[src/rtl/uio_arb_pkg.sv]
// -----------------------------------------------------------------------------
// uio_arb_pkg
//   Shared types and constants for the uio pad-group arbiter.
//   - arb_state_e : arbiter FSM states (IDLE, TURN, OWN)
//   - PAD_W       : width of the uio pad group
//   - OE_DRIVE    : output-enable pattern while a requester drives the pads
//   - OE_SAMPLE   : output-enable pattern while the pads are released
//   - clog2()     : index/counter width helper, never returns less than 1
// -----------------------------------------------------------------------------
package uio_arb_pkg;

  localparam int PAD_W = 8;

  localparam logic [PAD_W-1:0] OE_DRIVE  = 8'hFF;
  localparam logic [PAD_W-1:0] OE_SAMPLE = 8'h00;

  typedef enum logic [1:0] {
    IDLE = 2'd0,
    TURN = 2'd1,
    OWN  = 2'd2
  } arb_state_e;

  // A width of at least one bit keeps single-entry counters and indices legal.
  function automatic int clog2(input int value);
    int width;
    width = 1;
    while ((1 << width) < value) width++;
    return width;
  endfunction

endpackage

[src/rtl/rr_pick.sv]
// -----------------------------------------------------------------------------
// rr_pick
//   Combinational round-robin picker. Starting one position after i_ptr and
//   wrapping around, the first set request bit wins. The pointer position
//   itself is examined last, so the previous owner has lowest priority.
//
//   Ports:
//     i_req    [NREQ]  request vector
//     i_ptr    [IDX_W] index of the most recent winner
//     o_onehot [NREQ]  one-hot winner (all zero when no request)
//     o_idx    [IDX_W] winner index (zero when no request)
//     o_any            at least one request is set
// -----------------------------------------------------------------------------
module rr_pick
  import uio_arb_pkg::*;
#(
  parameter int NREQ  = 4,
  parameter int IDX_W = clog2(NREQ)
) (
  input  logic [NREQ-1:0]  i_req,
  input  logic [IDX_W-1:0] i_ptr,
  output logic [NREQ-1:0]  o_onehot,
  output logic [IDX_W-1:0] o_idx,
  output logic             o_any
);

  always_comb begin
    // NOTE: every output gets a default before the search loop; a path that
    // leaves an output unassigned would infer a latch.
    o_onehot = '0;
    o_idx    = '0;
    o_any    = 1'b0;
    for (int k = 1; k <= NREQ; k++) begin
      if (!o_any && i_req[IDX_W'((int'(i_ptr) + k) % NREQ)]) begin
        o_any = 1'b1;
        o_idx = IDX_W'((int'(i_ptr) + k) % NREQ);
      end
    end
    o_onehot[o_idx] = o_any;
  end

endmodule

[src/rtl/uio_port_arbiter.sv]
// -----------------------------------------------------------------------------
// uio_port_arbiter
//   Shares the 8-bit bidirectional uio pad group between NREQ requesters.
//   A requester either drives the pads (dir=1) or samples them (dir=0).
//   Round-robin selection, a turnaround gap with the pads released on every
//   direction change, and a hold-time limit keep one requester from starving
//   the others.
//
//   Parameters:
//     NREQ      number of requesters (2..8)
//     HOLD_MAX  max OWN cycles while another request is pending (>=2)
//     TURN_CYC  released-pad cycles inserted on a direction change (>=1)
//
//   Ports:
//     clk, rst_n   clock, asynchronous active-low reset
//     ena          design enable; low returns to IDLE and releases the pads
//     req  [NREQ]  level request per requester
//     dir  [NREQ]  1 = drive pads, 0 = sample pads (valid with req)
//     wdata[8*NREQ] drive data, requester i at [8i+7:8i]
//     gnt  [NREQ]  one-hot grant, high only while owning
//     rdata[8]     registered uio_in, updated while a sampling owner holds
//     uio_in[8]    pad input
//     uio_out[8]   pad output data (registered)
//     uio_oe[8]    pad output enable, all ones or all zeros (registered)
//     busy         arbiter not idle
//     timeout      one-cycle pulse after a hold-limit forced release
//
//   Build option:
//     UIO_ARB_LOCK_EN  adds input lock[NREQ]; while lock[owner] is set the
//                      hold limit is suspended and the owner keeps the pads
//                      until it drops its request.
// -----------------------------------------------------------------------------
module uio_port_arbiter
  import uio_arb_pkg::*;
#(
  parameter int NREQ     = 4,
  parameter int HOLD_MAX = 16,
  parameter int TURN_CYC = 1
) (
  input  logic                  clk,
  input  logic                  rst_n,
  input  logic                  ena,
  input  logic [NREQ-1:0]       req,
  input  logic [NREQ-1:0]       dir,
  input  logic [NREQ*PAD_W-1:0] wdata,
`ifdef UIO_ARB_LOCK_EN
  input  logic [NREQ-1:0]       lock,
`endif
  input  logic [PAD_W-1:0]      uio_in,
  output logic [NREQ-1:0]       gnt,
  output logic [PAD_W-1:0]      rdata,
  output logic [PAD_W-1:0]      uio_out,
  output logic [PAD_W-1:0]      uio_oe,
  output logic                  busy,
  output logic                  timeout
);

  localparam int IDX_W  = clog2(NREQ);
  localparam int HOLD_W = clog2(HOLD_MAX);
  localparam int TURN_W = clog2(TURN_CYC + 1);

  // ---------------------------------------------------------------------------
  // State and datapath registers
  // ---------------------------------------------------------------------------
  arb_state_e        r_state;
  arb_state_e        w_next_state;

  logic [IDX_W-1:0]  r_owner;     // index of the current/pending owner
  logic [NREQ-1:0]   r_owner_oh;  // same owner, one-hot, drives gnt
  logic [IDX_W-1:0]  r_rr_ptr;    // most recent winner
  logic              r_own_dir;   // direction latched at grant
  logic              r_last_dir;  // direction the pads were last set up for
  logic [HOLD_W-1:0] r_hold_cnt;
  logic [TURN_W-1:0] r_turn_cnt;
  logic [PAD_W-1:0]  r_uio_oe;
  logic [PAD_W-1:0]  r_uio_out;
  logic [PAD_W-1:0]  r_rdata;
  logic              r_timeout;

  // ---------------------------------------------------------------------------
  // Picker and owner-side views of the inputs
  // ---------------------------------------------------------------------------
  logic [NREQ-1:0]   w_pick_onehot;
  logic [IDX_W-1:0]  w_pick_idx;
  logic              w_pick_any;
  logic [PAD_W-1:0]  w_wdata_arr [NREQ];
  logic              w_req_own;
  logic              w_others;
  logic              w_lock_own;
  logic              w_hold_full;
  logic              w_turn_done;
  logic              w_forced;

  rr_pick #(
    .NREQ  (NREQ),
    .IDX_W (IDX_W)
  ) u_rr_pick (
    .i_req    (req),
    .i_ptr    (r_rr_ptr),
    .o_onehot (w_pick_onehot),
    .o_idx    (w_pick_idx),
    .o_any    (w_pick_any)
  );

  for (genvar g = 0; g < NREQ; g++) begin : g_wdata
    assign w_wdata_arr[g] = wdata[g*PAD_W +: PAD_W];
  end

  assign w_req_own   = req[r_owner];
  assign w_others    = |(req & ~r_owner_oh);
  assign w_hold_full = (r_hold_cnt == HOLD_W'(HOLD_MAX - 1));
  assign w_turn_done = (r_turn_cnt == TURN_W'(TURN_CYC - 1));

`ifdef UIO_ARB_LOCK_EN
  assign w_lock_own = lock[r_owner];
`else
  assign w_lock_own = 1'b0;
`endif

  // A voluntary release (req dropped) always wins over a forced one, so the
  // timeout pulse only marks releases the owner did not ask for.
  assign w_forced = ena && (r_state == OWN) && w_req_own && w_others &&
                    w_hold_full && !w_lock_own;

  // ---------------------------------------------------------------------------
  // FSM: state register
  // ---------------------------------------------------------------------------
  always_ff @(posedge clk or negedge rst_n) begin
    // NOTE: sequential state uses non-blocking assignments so every flop
    // samples pre-edge values regardless of process evaluation order.
    if (!rst_n) r_state <= IDLE;
    else        r_state <= w_next_state;
  end

  // ---------------------------------------------------------------------------
  // FSM: next-state logic
  // ---------------------------------------------------------------------------
  always_comb begin
    w_next_state = r_state;
    if (!ena) begin
      w_next_state = IDLE;
    end else begin
      case (r_state)
        IDLE: begin
          if (w_pick_any)
            w_next_state = (dir[w_pick_idx] != r_last_dir) ? TURN : OWN;
        end
        TURN: begin
          if (!w_req_own)       w_next_state = IDLE;
          else if (w_turn_done) w_next_state = OWN;
        end
        OWN: begin
          if (!w_req_own || w_forced) w_next_state = IDLE;
        end
        default: w_next_state = IDLE;
      endcase
    end
  end

  // ---------------------------------------------------------------------------
  // FSM: output decode
  // ---------------------------------------------------------------------------
  always_comb begin
    gnt  = (r_state == OWN) ? r_owner_oh : '0;
    busy = (r_state != IDLE);
  end

  assign uio_oe  = r_uio_oe;
  assign uio_out = r_uio_out;
  assign rdata   = r_rdata;
  assign timeout = r_timeout;

  // ---------------------------------------------------------------------------
  // Datapath: owner bookkeeping, counters and pad registers
  // ---------------------------------------------------------------------------
  always_ff @(posedge clk or negedge rst_n) begin
    // NOTE: the pad registers are reset along with the control state so an
    // asynchronous reset releases the pads immediately, without a clock.
    if (!rst_n) begin
      r_owner    <= '0;
      r_owner_oh <= '0;
      r_rr_ptr   <= IDX_W'(NREQ - 1);
      r_own_dir  <= 1'b0;
      r_last_dir <= 1'b0;
      r_hold_cnt <= '0;
      r_turn_cnt <= '0;
      r_uio_oe   <= OE_SAMPLE;
      r_uio_out  <= '0;
      r_rdata    <= '0;
      r_timeout  <= 1'b0;
    end else begin
      r_timeout <= w_forced;
      if (!ena) begin
        // The rr pointer survives a disable so fairness resumes where it left.
        r_uio_oe   <= OE_SAMPLE;
        r_last_dir <= 1'b0;
        r_hold_cnt <= '0;
        r_turn_cnt <= '0;
      end else begin
        case (r_state)
          IDLE: begin
            if (w_pick_any) begin
              r_owner    <= w_pick_idx;
              r_owner_oh <= w_pick_onehot;
              r_rr_ptr   <= w_pick_idx;
              r_own_dir  <= dir[w_pick_idx];
              r_hold_cnt <= '0;
              r_turn_cnt <= '0;
              // Release the pads for the whole turnaround gap; on a
              // same-direction handover uio_oe is left untouched.
              if (dir[w_pick_idx] != r_last_dir) r_uio_oe <= OE_SAMPLE;
            end
          end
          TURN: begin
            if (w_req_own) begin
              if (w_turn_done) r_last_dir <= r_own_dir;
              else             r_turn_cnt <= r_turn_cnt + 1'b1;
            end
          end
          OWN: begin
            r_uio_oe  <= r_last_dir ? OE_DRIVE : OE_SAMPLE;
            r_uio_out <= w_wdata_arr[r_owner];
            if (!r_last_dir) r_rdata <= uio_in;
            // Saturates at HOLD_MAX-1; a lock freezes it in place.
            if (!w_hold_full && !w_lock_own) r_hold_cnt <= r_hold_cnt + 1'b1;
          end
          default: ;
        endcase
      end
    end
  end

endmodule

[config.mk]
export PLATFORM = asap7
export DESIGN_NAME = uio_port_arbiter
export DESIGN_NICKNAME = d
export VERILOG_FILES = /design/src/rtl/uio_arb_pkg.sv /design/src/rtl/rr_pick.sv /design/src/rtl/uio_port_arbiter.sv
export SDC_FILE = /design/constraint.sdc
export NUM_CORES = 1
export LEC_CHECK = 0
export BUFFER_PORTS_ARGS = -buffer_cell BUFx2_ASAP7_75t_R
export CORE_MARGIN = 2.5
export CORE_UTILIZATION = 47
export CORNER = TC
export DETAILED_ROUTE_END_ITERATION = 16
export PLACE_DENSITY = 0.87
export SLEW_MARGIN = 20
export SYNTH_ARGS = -nofsm -noshare
export SYNTH_HDL_FRONTEND = slang
export SYNTH_SLANG_ARGS = --single-unit
export TNS_END_PERCENT = 1
[constraint.sdc]
# times in ps, capacitances in fF
create_clock -name clk -period 303 [get_ports clk]
set_clock_uncertainty 15 [all_clocks]
set_input_delay 60.6 -clock clk [delete_from_list [all_inputs] [get_ports clk]]
set_output_delay 60.6 -clock clk [all_outputs]
set_load 2 [all_outputs]
## Word level (Yosys, flattened, before mapping)

Cells that the tools add are included.
Widths: inputs -> output; s select.

- Add/sub/neg operators: 6
- $lt $le $gt $ge: 8
- Equality and inequality tests: 15
- Multiplexer cells: 55
- Bitwise operators: 5
- Reduce and logical (&&, ||, !) cells: 24

Operators with widths:

| kind | number |
|---|---|
| $mux 8 | 6 |
| $mux 1 | 23 |
| $reduce_and 3->1 | 7 |
| $mux 2 | 10 |
| $bmux 8 s2 | 1 |
| $lt 2x4->1 const B | 4 |
| $mux 4 | 4 |
| $pmux 8 s2 | 1 |
| $bmux 1 s2 | 6 |
| $ne 3x3->1 const B | 3 |
| $and 4x4->4 | 2 |
| $logic_and 1x1->1 | 8 |
| $pmux 4 s2 | 1 |
| $lt 2x3->1 const B | 2 |
| $ne 3x1->1 const B | 2 |
| $ne 3x2->1 const B | 2 |
| $pmux 2 s3 | 1 |
| $add 2x1->2 const B | 2 |
| $add 2x2->2 const B | 2 |
| $add 4x1->4 const B | 1 |
| $eq 4x4->1 const B | 1 |
| $logic_not 1->1 | 4 |
| $ne 2x1->1 const B | 2 |
| $ne 4x4->1 const B | 1 |
| 17 further kinds | 17 |

- Register bits after elaboration: 42
- Input bits: 51
- Output and inout bits: 30
- Word-level logic and storage cells: 125

## Depth between registers and ports, before layout

Gate-level depths: netlist (run 1).

- Word-level depth: 21
- Gate-level depth with buffers: 8
- Gate-level depth less buffers: 7

## Hierarchy

Synthesis (run 1) repeated with hierarchy kept, for this count alone.

- Cells, all modules: 269
- Area total of the unflattened synthesis: 33.942 sq um

By module, submodules not included:

| module | instances | cells an instance | area each (sq um) | sequential area each (sq um) |
|---|---|---|---|---|
| uio_port_arbiter | 1 | 237 | 30.735 | 12.889 |
| rr_pick | 1 | 32 | 3.208 | 0.000 |

## Worst setup path before layout (run 1)

No wires, ideal clock.

- Kind: flip-flop to flip-flop
- From: register r_rr_ptr[1]
- To: register r_state[1]
- Data arrival time: 278.3 ps
- Data required time: 269.2 ps
- Slack: -9.1 ps
- Stages on the path, launching flop included: 8
- Buffers on the path: 0
- Clock period less this slack: 312.1 ps
- Path through: DFFASRHQNx1 > INVx1 > AO21x1 > AOI221x1 > AND3x1 > OR4x2 > XNOR2x1 > OA21x2

- Longest elaborated chain between the ends: 21

Ends and longest elaborated chain:

| item | line | RTL |
|---|---|---|
| start: declaration | uio_port_arbiter.sv:70 | `logic [IDX_W-1:0] r_rr_ptr;` |
| start signal: assignment | uio_port_arbiter.sv:182 | `r_rr_ptr <= IDX_W'(NREQ - 1);` |
| start signal: assignment | uio_port_arbiter.sv:205 | `r_rr_ptr <= w_pick_idx;` |
| $add 2x1->2 | rr_pick.sv:34, rr_pick.sv:36 |  |
| $bmux 1 s2 | rr_pick.sv:34 | `if (!o_any && i_req[IDX_W'((int'(i_ptr) + k) % NREQ)]) begin` |
| $mux 1 (implied by the code) (2 in a row) | rr_pick.sv:34 |  |
| $mux 1 | rr_pick.sv:34 |  |
| $logic_not 1->1 | rr_pick.sv:34 |  |
| $logic_and 1x1->1 | rr_pick.sv:34 |  |
| $mux 1 | rr_pick.sv:34 |  |
| $logic_not 1->1 | rr_pick.sv:34 |  |
| [4 not listed] | n/a |  |
| $mux 2 | rr_pick.sv:34 |  |
| $bmux 1 s2 | uio_port_arbiter.sv:146 | `w_next_state = (dir[w_pick_idx] != r_last_dir) ? TURN : OWN;` |
| $mux 1 (implied by the code) | uio_port_arbiter.sv:146 |  |
| $ne 1x1->1 | uio_port_arbiter.sv:146 |  |
| $mux 2 | uio_port_arbiter.sv:146 |  |
| $mux 2 | uio_port_arbiter.sv:145 | `if (w_pick_any)` |
| $pmux 2 s3 | uio_port_arbiter.sv:143 | `case (r_state)` |
| $mux 2 | uio_port_arbiter.sv:140 | `if (!ena) begin` |
| end signal: assignment | uio_port_arbiter.sv:132 | `else r_state <= w_next_state;` |
| end: declaration | uio_port_arbiter.sv:65 | `arb_state_e r_state;` |

Several ways; a longest one is shown, not always the timed one. The select of a mux whose other input is x is not followed.
A chain may end at the register's enable or synchronous reset.

## Final worst setup path (run 1)

Ends and elaborated chain as after synthesis.

==> results of run 1 <==
## metrics by stage
step	setup slack [ps]	setup TNS (ps)	util, %
final	-25.3	-66.0	66.2
after CTS	-21.8	-54.3	66.1
after floorplan	-9.11	-21.6	-
after global routing	-32.7	-88.3	66.2
after detailed placement	-17.0	-60.8	65.1
after global placement	-11.7	-37.0	65.1
## worst max-delay path: stages (launching register included)
cell and delay, ps:
DFFASRHQNx1 80, INVx1 28, AO21x1 32, AO221x2 38
AND3x1 18, OR4x2 52, XNOR2x1 20, OA21x2 27
## layout make-up
type | instances | area, um^2 | share of cell area (%)
tie | 34 | 1.49 | 3.54
inverter | 50 | 2.20 | 5.25
tap | 58 | 1.69 | 4.03
clock inverter | 3 | 0.248 | 0.591
sequential | 34 | 12.9 | 30.7
multi-input combinational | 146 | 15.0 | 35.8
timing repair buffer | 105 | 8.08 | 19.2
clock buffer | 5 | 0.365 | 0.869
## cells in the mapped netlist (2+ instances only)
| cell type | number | area, um^2 |
|---|---|---|
| INVx1 | 50 | 2.19 |
| OA21x2 | 6 | 0.612 |
| NOR2x1 | 8 | 0.700 |
| AND2x2 | 7 | 0.612 |
| OR3x1 | 12 | 1.05 |
| NAND2x1 | 27 | 2.36 |
| AND3x1 | 20 | 1.75 |
| OR4x2 | 2 | 0.233 |
| AOI21x1 | 3 | 0.350 |
| AOI22x1 | 2 | 0.292 |
| XNOR2x1 | 2 | 0.350 |
| BUFx2 | 15 | 1.09 |
| DFFASRHQNx1 | 34 | 12.9 |
| OAI22x1 | 4 | 0.583 |
| OA211x2 | 19 | 2.22 |
| AO21x1 | 14 | 1.22 |
| OAI21x1 | 11 | 1.28 |
## cells by family (layout without fill, tap and decap cells)
family                 after synthesis  after routing  synth area share, %
buffers and inverters               66            163                 10.9
AO/OA/AOI/OAI                       65             65                 24.3
flip-flops                          34             34                 41.2
AND/OR/NAND/NOR                     79             79                 22.4
XOR/XNOR                             2              2                 1.12
other                                1             34                0.140
## per-layer routing
layer  GRT usage [%]  up-vias  routed length (um)
M7                 0        -                   0
M6                 0        0                   0
M5              3.44        0                  68
M4              2.63       46                 101
M3              10.2      180                 361
M2              10.5     1369                 256
M1                 -     1033                   -
## flip-flops by register name, indices dropped and copies added (netlist names)
| register | count |
|---|---|
| r_owner_oh | 4 |
| r_hold_cnt | 4 |
| timeout | 1 |
| uio_out | 8 |
| r_last_dir | 1 |
| r_state | 2 |
| rdata | 8 |
| r_own_dir | 1 |
| r_rr_ptr | 2 |
| r_owner | 2 |
| uio_oe | 1 |
## worst paths after layout
kind / end / cells after the start / slack (ps) / startpoint
setup / recovery: r_state[1]$_DFFE_PN0P_ / 7 / -25 / r_rr_ptr[1]$_DFFE_PN1P_
hold / removal: uio_out[2]$_DFFE_PN0P_ / 1 / 13 / rst_n
setup reg to reg: r_state[1]$_DFFE_PN0P_ / 7 / -25 / r_rr_ptr[1]$_DFFE_PN1P_
hold reg to reg: uio_out[6]$_DFFE_PN0P_ / 1 / 39 / uio_out[6]$_DFFE_PN0P_
max in group asynchronous: r_rr_ptr[0]$_DFFE_PN1P_ / 1 / 195 / rst_n
min in group clk: rdata[6]$_DFFE_PN0P_ / 3 / 18 / uio_in[6]
## where the power goes
part	internal, uW	switching (uW)	total (uW)	leakage, uW
Sequential	191	43.5	235	0.00555
Combinational	198	208	406	0.0237
Clock	21.7	50.2	71.9	0.000622
## repair_timing
item | 4_1_cts | 5_1_grt
cloned | 0 | 0
endpoints found under the setup margin | 7 | 7
setup buffers | 0 | 0
gates resized for setup | 1 | 1
pin swaps | 1 | 1
==> results.txt, run 1 <==
----------------------------------------------------
[Status]
  Result of the run ... finished with violations
  Violations in the final reports ... negative setup slack

[Drt]
  Sum of routed wire length over all layers ... 788 um
  Number of optimization iterations in the first detailed-route pass ... 3
  Remaining number of nets flagged by the antenna check after routing ... 0
  DRC marker count from the first detailed-route iteration ... 37
  Via density per instance ... 6.04
  Number of vias in the routed layout ... roughly 2,600
  Number of design rule violations left after detail routing ... 0
  Average wire per standard cell ... 1.81 um

[Worst setup path]
  Nature of the critical path endpoint ... flip-flop
  Sort of element at the start of the critical path ... flip-flop
  Data arrival time of the worst path ... 351 ps
  Setup CP Type ... flip-flop to flip-flop
  Largest fanout on the critical path ... 5
  Req. time, crit path ... 326 ps

[Clock tree]
  CTS max path bufs ... 2
  # hold bufs at CTS ... 0
  Number of CTS-inserted buffers ... 5
  Clock transition at the register clock pins on the worst setup and hold paths after CTS ... approximately 37 ps
  Number of levels the H-tree was split into ... 2
  Number of clock sinks seen by CTS ... 34
  CTS root buf ... BUFx2
  CTS tree ... done
  Clock latency on the worst-skew pair ... 55 ps

[Global route]
  GRT Overall Usage ... 5.45%
  Overflow left after global routing ... 0
  First-pass GRT wire length ... 1240 um
  Maximum number of pins on one net before global-route repair ... 35
  Number of global-route vias before repair ... 2,434

[Synth]
  Number of cells produced by synthesis ... 247
  Distinct cells, synth ... 28
  Portion of the post-synthesis area used by sequential elements ... around 40%
  Flip-flop cell with the highest count after synthesis ... DFFASRHQNx1
  Netlist area before placement ... 31.3 um^2
  Mean area per synthesized cell ... 0.127 um^2
  Number of register bits inferred by synthesis ... 34
  Synth Warn # ... 1
  FFs w/ async S/R, synth ... 100%

[Timing]
  Final Hold Vio Count ... 0
  Worst-case setup margin in the final layout ... -25.3 ps
  Setup repair after global routing missed its margin ... yes
  Setup violation total in the final timing report ... 3
  Final Cycle Share ... 108%
  Post-layout minimum cycle time ... 328 ps
  Transition time at the pin with the least slew margin ... 155 ps
  Hold Worst Slack ... 12.6 ps
  Max-slew headroom ... 51.5%
  Fmax ... 3050 MHz
  Count of final max-slew check failures ... 0

[Cells and area]
  Relative area change from synthesis to final layout ... 34.0%
  Filler Cells Inserted ... roughly 350
  Commonest non-fill, non-tap cells in the layout ... BUFx2 (85), INVx1 (49), DFFASRHQNx1 (34), TIEHIx1 (34), NAND2x1 (26)
  Cell area after layout ... 42.0 um^2
  Final cell count without fillers ... 435
  Antenna Diode Count ... 0
  Final #Nets ... 427
  Most common cell after layout, fill and taps aside ... BUFx2
  Share of layout cells above drive strength 1 ... between 40% and 50%

[Die]
  Full die area ... around 170 um^2
  Die span in x ... between 10 and 15 um
  Num ports ... 81
  Standard-cell row count ... 29
  Initial Utilization ... 49.4%
  Core region area ... 63.4 um^2
  Y dimension of the die ... 13.2 um

[Power and ir drop]
  Leakage power summed over all cells ... roughly 0.030 uW
  Pwr/cell area ... 17,000 nW/um^2
  Largest vdd supply drop ... 4.19 mV
  Design Power ... 712 uW

[Placement]
  Post-DP HPWL ... 675 um
  Post-DP Area ... 41.3 um^2
  Placed instance count ... 427
  Gp weighted congestion ... 0.524
  Count of input and output buffers ... 80

[Min path]
  Worst hold path type ... input port to async pin

[Flow run]
  Number of violations of the max-capacitance limit ... 0

----------------------------------------------------
No activity file was read; power rests on OpenSTA's default activity.
==> run 2: changes to the inputs <==
--- a/config.mk
+++ b/config.mk
@@ -11,6 +11,7 @@
 export CORNER = TC
 export DETAILED_ROUTE_END_ITERATION = 16
 export PLACE_DENSITY = 0.87
+export REMOVE_ABC_BUFFERS = 1
 export SLEW_MARGIN = 20
 export SYNTH_ARGS = -nofsm -noshare
 export SYNTH_HDL_FRONTEND = slang
==> run 2 against run 1 <==
Largest cell class unchanged. Clock-buffer cell count unchanged. Final area down 0.24%. Power down 0.81%. Register-to-register slack better by 5 ps. Cell count down 0.23%. Sequential share of layout area up 0.075 points. Critical path depth unchanged. The run still ends with negative setup slack unresolved. Die area unchanged.
==> results.txt, run 2 (synthesis results as in run 1) <==
----------------------------------------------------
[Timing]
  Final Hold Vio Count ... 0
  Post-layout minimum cycle time ... 324 ps
  Setup repair after global routing missed its margin ... yes
  Transition time at the pin with the least slew margin ... 93.5 ps
  Fmax ... 3090 MHz
  Worst-case setup margin in the final layout ... -20.5 ps
  Max-slew headroom ... a little over two thirds
  Setup violation total in the final timing report ... 3
  Count of final max-slew check failures ... 0
  Total negative slack for setup checks ... -52.4 ps
  Final Cycle Share ... 107%

[Clock tree]
  Clock transition at the register clock pins on the worst setup and hold paths after CTS ... about 36 ps
  Post CTS Setup Buffer Count ... 0
  CTS tree ... done
  Clock latency on the worst-skew pair ... 54 ps
  Number of levels the H-tree was split into ... 2
  CTS root buf ... BUFx2
  CTS max path bufs ... 2
  Number of CTS-inserted buffers ... 5
  Number of clock sinks seen by CTS ... 34

[Die]
  Num ports ... 81
  Y dimension of the die ... 13.2 um
  Die span in x ... ~13 um
  Standard-cell row count ... 29
  Core region area ... 63.4 um^2
  Initial Utilization ... 49.4%
  Full die area ... 173 um^2

[Worst setup path]
  Largest fanout on the critical path ... 5
  Sort of element at the start of the critical path ... flip-flop
  Nature of the critical path endpoint ... flip-flop
  Data arrival time of the worst path ... ~340 ps
  Slack of the worst reg-to-reg path ... -21 ps
  Setup CP Type ... flip-flop to flip-flop
  Req. time, crit path ... between 300 and 400 ps

[Cells and area]
  Share of layout cells above drive strength 1 ... between 40 and 50%
  Antenna Diode Count ... 0
  Commonest non-fill, non-tap cells in the layout ... BUFx2 (86), INVx1 (49), DFFASRHQNx1 (34), TIEHIx1 (34), NAND2x1 (26)
  Final #Nets ... around 430
  Storage cell area ... 12.9 um^2
  Area of the multi-input gates ... 15.0 um^2
  Most common cell after layout, fill and taps aside ... BUFx2
  Final cell count without fillers ... 434
  Relative area change from synthesis to final layout ... 33.7%
  Share of the core filled with cells in the final layout ... 66.0%
  Filler Cells Inserted ... about 360

[Placement]
  Count of input and output buffers ... 80
  Gp weighted congestion ... 0.511
  Place WS ... -16.7 ps
  Placed instance count ... 425
  Post-DP HPWL ... slightly below 700 um

[Power and ir drop]
  Pwr/cell area ... about 17,000 nW/um^2
  Leakage power summed over all cells ... between 0.02 and 0.03 uW
  Largest vdd supply drop ... roughly 4.0 mV

[Drt]
  Number of vias in the routed layout ... 2,606
  DRC marker count from the first detailed-route iteration ... 74
  Sum of routed wire length over all layers ... 815 um
  Remaining number of nets flagged by the antenna check after routing ... 0
  Number of optimization iterations in the first detailed-route pass ... 3
  Via density per instance ... approximately 6.0
  Number of design rule violations left after detail routing ... 0
  Average wire per standard cell ... 1.88 um

[Global route]
  GRT Overall Usage ... between 5 and 6%
  Maximum number of pins on one net before global-route repair ... 35
  First-pass GRT wire length ... 1300 um
  Overflow left after global routing ... 0
  Number of global-route vias before repair ... around 2,500

[Min path]
  Worst hold path type ... input port to async pin

[Status]
  Violations in the final reports ... negative setup slack
  Result of the run ... finished with violations

[Flow run]
  Number of violations of the max-capacitance limit ... 0

----------------------------------------------------
## run 2: path summary, 6_finish.rpt
kind	start	endpoint	cells past startpoint
max	r_rr_ptr[1]$_DFFE_PN1P_	r_state[1]$_DFFE_PN0P_	7
min reg2reg	uio_out[3]$_DFFE_PN0P_	uio_out[3]$_DFFE_PN0P_	1
max in group asynchronous	rst_n	r_state[1]$_DFFE_PN0P_	3
min in group clk	uio_in[1]	rdata[1]$_DFFE_PN0P_	3
max reg2reg	r_rr_ptr[1]$_DFFE_PN1P_	r_state[1]$_DFFE_PN0P_	7
min	rst_n	rdata[0]$_DFFE_PN0P_	2
## run 2: critical path: stages (launching register included)
cell         delay [ps]
DFFASRHQNx1          78
INVx1                27
AO21x1               31
AO221x2              38
AND3x1               18
OR4x2                51
XNOR2x1              20
OA21x2               26
## run 2: layout make-up
class / instances / share of cell area, %
tap: 58 / 4.04
inverter: 50 / 5.26
sequential: 34 / 30.8
timing repair buffer: 104 / 19.1
tie: 34 / 3.55
clock inverter: 3 / 0.592
clock buffer: 5 / 0.871
multi-input combinational: 146 / 35.8
## run 2: power by group
| group | internal, uW | leakage (uW) | total (uW) | switching, uW |
|---|---|---|---|---|
| registers | 191 | 0.00555 | 236 | 44.4 |
| logic | 193 | 0.0235 | 400 | 207 |
| clock network | 21.7 | 0.000622 | 70.9 | 49.2 |
## run 2: per-stage QoR
stage	instance area, um^2	hold slack (ps)	total power (uW)
detailed placement	41.1	41.7	640
CTS	41.8	12.2	709
floorplan	31.5	18.9	514
finish	41.9	13.3	707
global route	41.9	12.0	738
global placement	41.1	41.5	632
## run 2: per-layer routing
metal / vias to the layer above / wire length [um] / global-route usage, %
M1: 1031 / - / -
M4: 41 / 107 / 3.15
M6: 0 / 0 / 0
M7: - / 0 / 0
M5: 0 / 63 / 2.94
M3: 185 / 370 / 10.5
M2: 1349 / 273 / 11.3
## run 2: timing repair
item | 4_1_cts | 5_1_grt
hold endpoints to repair | 17 | 0
hold buffers | 1 | 0
resized for setup | 0 | 2
setup endpoints to repair | 3 | 8
pin swaps | 1 | 1
==> run 3: changes to the inputs <==
==> constraint.sdc (replaced) <==
# times in ps, capacitances in fF
create_clock -name clk -period 270 [get_ports clk]
set_clock_uncertainty 15 [all_clocks]
set_input_delay 54 -clock clk [delete_from_list [all_inputs] [get_ports clk]]
set_output_delay 54 -clock clk [all_outputs]
set_load 2 [all_outputs]
==> run 3 against run 2 <==
The run still ends with negative setup slack unresolved. Cell count grew 3.5%. Critical path depth is the same. Clock-buffer cell count grew 2. Sequential power grew 10%. Worst hold slack lost 2.9 ps. Routed wire length grew 0.25%. First-iteration DRC count grew 50%. Global-route usage is essentially flat. Sequential share of layout area shrank 1.4 points. Setup slack lost 32 ps. Register-to-register slack lost 32 ps. Clock power grew 47%. Critical endpoint unchanged. Highest routed layer unchanged.
==> results.txt, run 3 (synthesis results as in run 1) <==
----------------------------------------------------
[Drt]
  Number of vias in the routed layout ... 2,691
  DRC marker count from the first detailed-route iteration ... 111
  Sum of routed wire length over all layers ... 817 um
  Remaining number of nets flagged by the antenna check after routing ... 0
  Number of optimization iterations in the first detailed-route pass ... 3
  Via density per instance ... 5.99
  Routed wire length on M3 ... around 350 um
  Average wire per standard cell ... 1.82 um
  Number of design rule violations left after detail routing ... 0
  Amount of wire on M4 after detailed routing ... 113 um
  M2 routed wirelength after detailed routing ... 279 um

[Cells and area]
  Filler Cells Inserted ... roughly 340
  Area of the multi-input gates ... between 15 and 20 um^2
  Final #Nets ... 441
  Commonest non-fill, non-tap cells in the layout ... BUFx2 (83), INVx1 (49), BUFx3 (35), DFFASRHQNx1 (34), TIEHIx1 (34)
  Share of layout cells above drive strength 1 ... between 40% and 50%
  Most common cell after layout, fill and taps aside ... BUFx2
  Relative area change from synthesis to final layout ... 39.9%
  Antenna Diode Count ... 0
  Storage cell area ... 12.9 um^2

[Clock tree]
  CTS root buf ... BUFx2
  Number of CTS-inserted buffers ... 5
  Number of levels the H-tree was split into ... 2
  Post CTS Setup Buffer Count ... 0
  Clock latency on the worst-skew pair ... ~53 ps
  Number of clock sinks seen by CTS ... 34
  Clock transition at the register clock pins on the worst setup and hold paths after CTS ... 35 ps
  CTS max path bufs ... 2
  CTS tree ... done

[Power and ir drop]
  Combinational power share ... approximately 58%
  Sequential fraction of design power ... 30.3%
  Pwr/cell area ... 19,600 nW/um^2
  Clock Power Share ... 12.1%
  Switch share ... 40.0%
  Leakage power summed over all cells ... between 0.03 and 0.04 uW
  Largest vdd supply drop ... around 4.5 mV
  Design internal power ... 514 uW
  Switching power total ... about 340 uW

[Worst setup path]
  RR Startpoint ... r_rr_ptr[1]$_DFFE_PN1P_
  Largest fanout on the critical path ... 5
  Slack of the worst reg-to-reg path ... -53 ps
  Nature of the critical path endpoint ... flip-flop
  Setup CP Type ... flip-flop to flip-flop
  Worst Reg-to-Reg Cells ... 7
  Data arrival time of the worst path ... 343 ps
  Sort of element at the start of the critical path ... flip-flop
  Req. time, crit path ... 291 ps
  Capture instance of the worst register-to-register path ... r_state[1]$_DFFE_PN0P_

[Die]
  Num ports ... 81
  Standard-cell row count ... 29
  Full die area ... 173 um^2
  Initial Utilization ... between 40% and 50%
  Die span in x ... 13.2 um
  Y dimension of the die ... ~13 um
  Core region area ... 63.4 um^2

[Timing]
  Worst-case setup margin in the final layout ... -52.5 ps
  Fmax ... slightly above 3000 MHz
  Setup violation total in the final timing report ... 12
  Max-slew headroom ... 66.7%
  Final Cycle Share ... 119%
  Setup repair after global routing missed its margin ... yes
  Count of final max-slew check failures ... 0
  Hold Worst Slack ... 10.5 ps
  Final Hold Vio Count ... 0
  Post-layout minimum cycle time ... 323 ps
  Transition time at the pin with the least slew margin ... 107 ps

[Placement]
  Place WS ... -44.7 ps
  Gp weighted congestion ... ~0.5
  Count of input and output buffers ... 80
  Post-DP HPWL ... 702 um

[Status]
  Result of the run ... finished with violations
  Violations in the final reports ... negative setup slack

[Global route]
  Number of global-route vias before repair ... 2,586
  Overflow left after global routing ... 0
  Maximum number of pins on one net before global-route repair ... 24
  First-pass GRT wire length ... roughly 1300 um
  GRT Overall Usage ... approximately 5.6%

[Min path]
  Worst hold path type ... input port to async pin

[Flow run]
  Number of violations of the max-capacitance limit ... 0

----------------------------------------------------
==> run 3: cell count changes in the layout (fill, tap and decap cells not counted) <==
| cell | change |
|---|---|
| BUFx3 | +13 |
| BUFx6f | +5 |
| BUFx2 | -3 |
| BUFx10 | +2 |
| INVx3 | -1 |
| INVx5 | -1 |
| NAND2x1 | -1 |
| NAND2x2 | +1 |
==> run 3: layout make-up <==
class / instances / share of cell area [%]
multi-input combinational: 146 / 34.4
tap: 58 / 3.86
inverter: 50 / 5.03
sequential: 34 / 29.4
clock buffer: 7 / 1.76
tie: 34 / 3.40
clock inverter: 1 / 0.166
timing repair buffer: 119 / 22.0
==> run 3: worst max-delay path by stage <==
stage | from | endpoint | cells past startpoint
2_1_floorplan | r_owner[0]$_DFFE_PN0P_ | r_state[1]$_DFFE_PN0P_ | 6
4_1_cts | r_rr_ptr[1]$_DFFE_PN1P_ | r_state[1]$_DFFE_PN0P_ | 7
5_1_grt | r_rr_ptr[1]$_DFFE_PN1P_ | r_state[1]$_DFFE_PN0P_ | 7
3_5_place_dp | r_rr_ptr[1]$_DFFE_PN1P_ | r_state[1]$_DFFE_PN0P_ | 7
3_3_place_gp | req[2] | r_state[1]$_DFFE_PN0P_ | 8
6_report | r_rr_ptr[1]$_DFFE_PN1P_ | r_state[1]$_DFFE_PN0P_ | 7
==> run 3: repair_timing <==
item,in CTS,in global routing
endpoints found under the hold margin,20,0
pin swaps,10,0
hold buffers,1,0
resized for setup,1,5
endpoints found under the setup margin,11,28
==> run 3: power by group through the flow <==
stage                     logic [uW]  clock network, uW  registers (uW)
after floorplan                  286                  0             291
final                            494                104             260
after CTS                        495                105             259
after detailed placement         491                  0             265
after global placement           484                  0             262
after global routing             520                110             264
==> run 3: per-stage QoR <==
stage               cells  setup TNS [ps]  total power, uW  instance area (um^2)  util (%)
floorplan             264           -1059              577                  31.5         -
global placement      440            -220              747                  42.7      67.3
detailed placement    440            -263              756                  42.7      67.3
CTS                   449            -204              859                  43.7      68.9
global route          449            -329              894                  43.8      69.1
finish                449            -208              857                  43.8      69.1
==> run 3: metal layers <==
layer,part of all wire [%],vias up,GRT usage [%]
M1,-,1060,-
M6,0,0,0
M4,14,40,3.49
M7,0,-,0
M5,8.4,0,3.03
M2,34,1406,11.1
M3,43,185,10.2
==> run 3: critical path, cell delays in order (launching register included) <==
cell,delay [ps]
DFFASRHQNx1,81
AND2x2,31
AO21x1,25
AO221x2,39
AND3x1,18
OR4x2,52
XNOR2x1,20
OA21x2,25
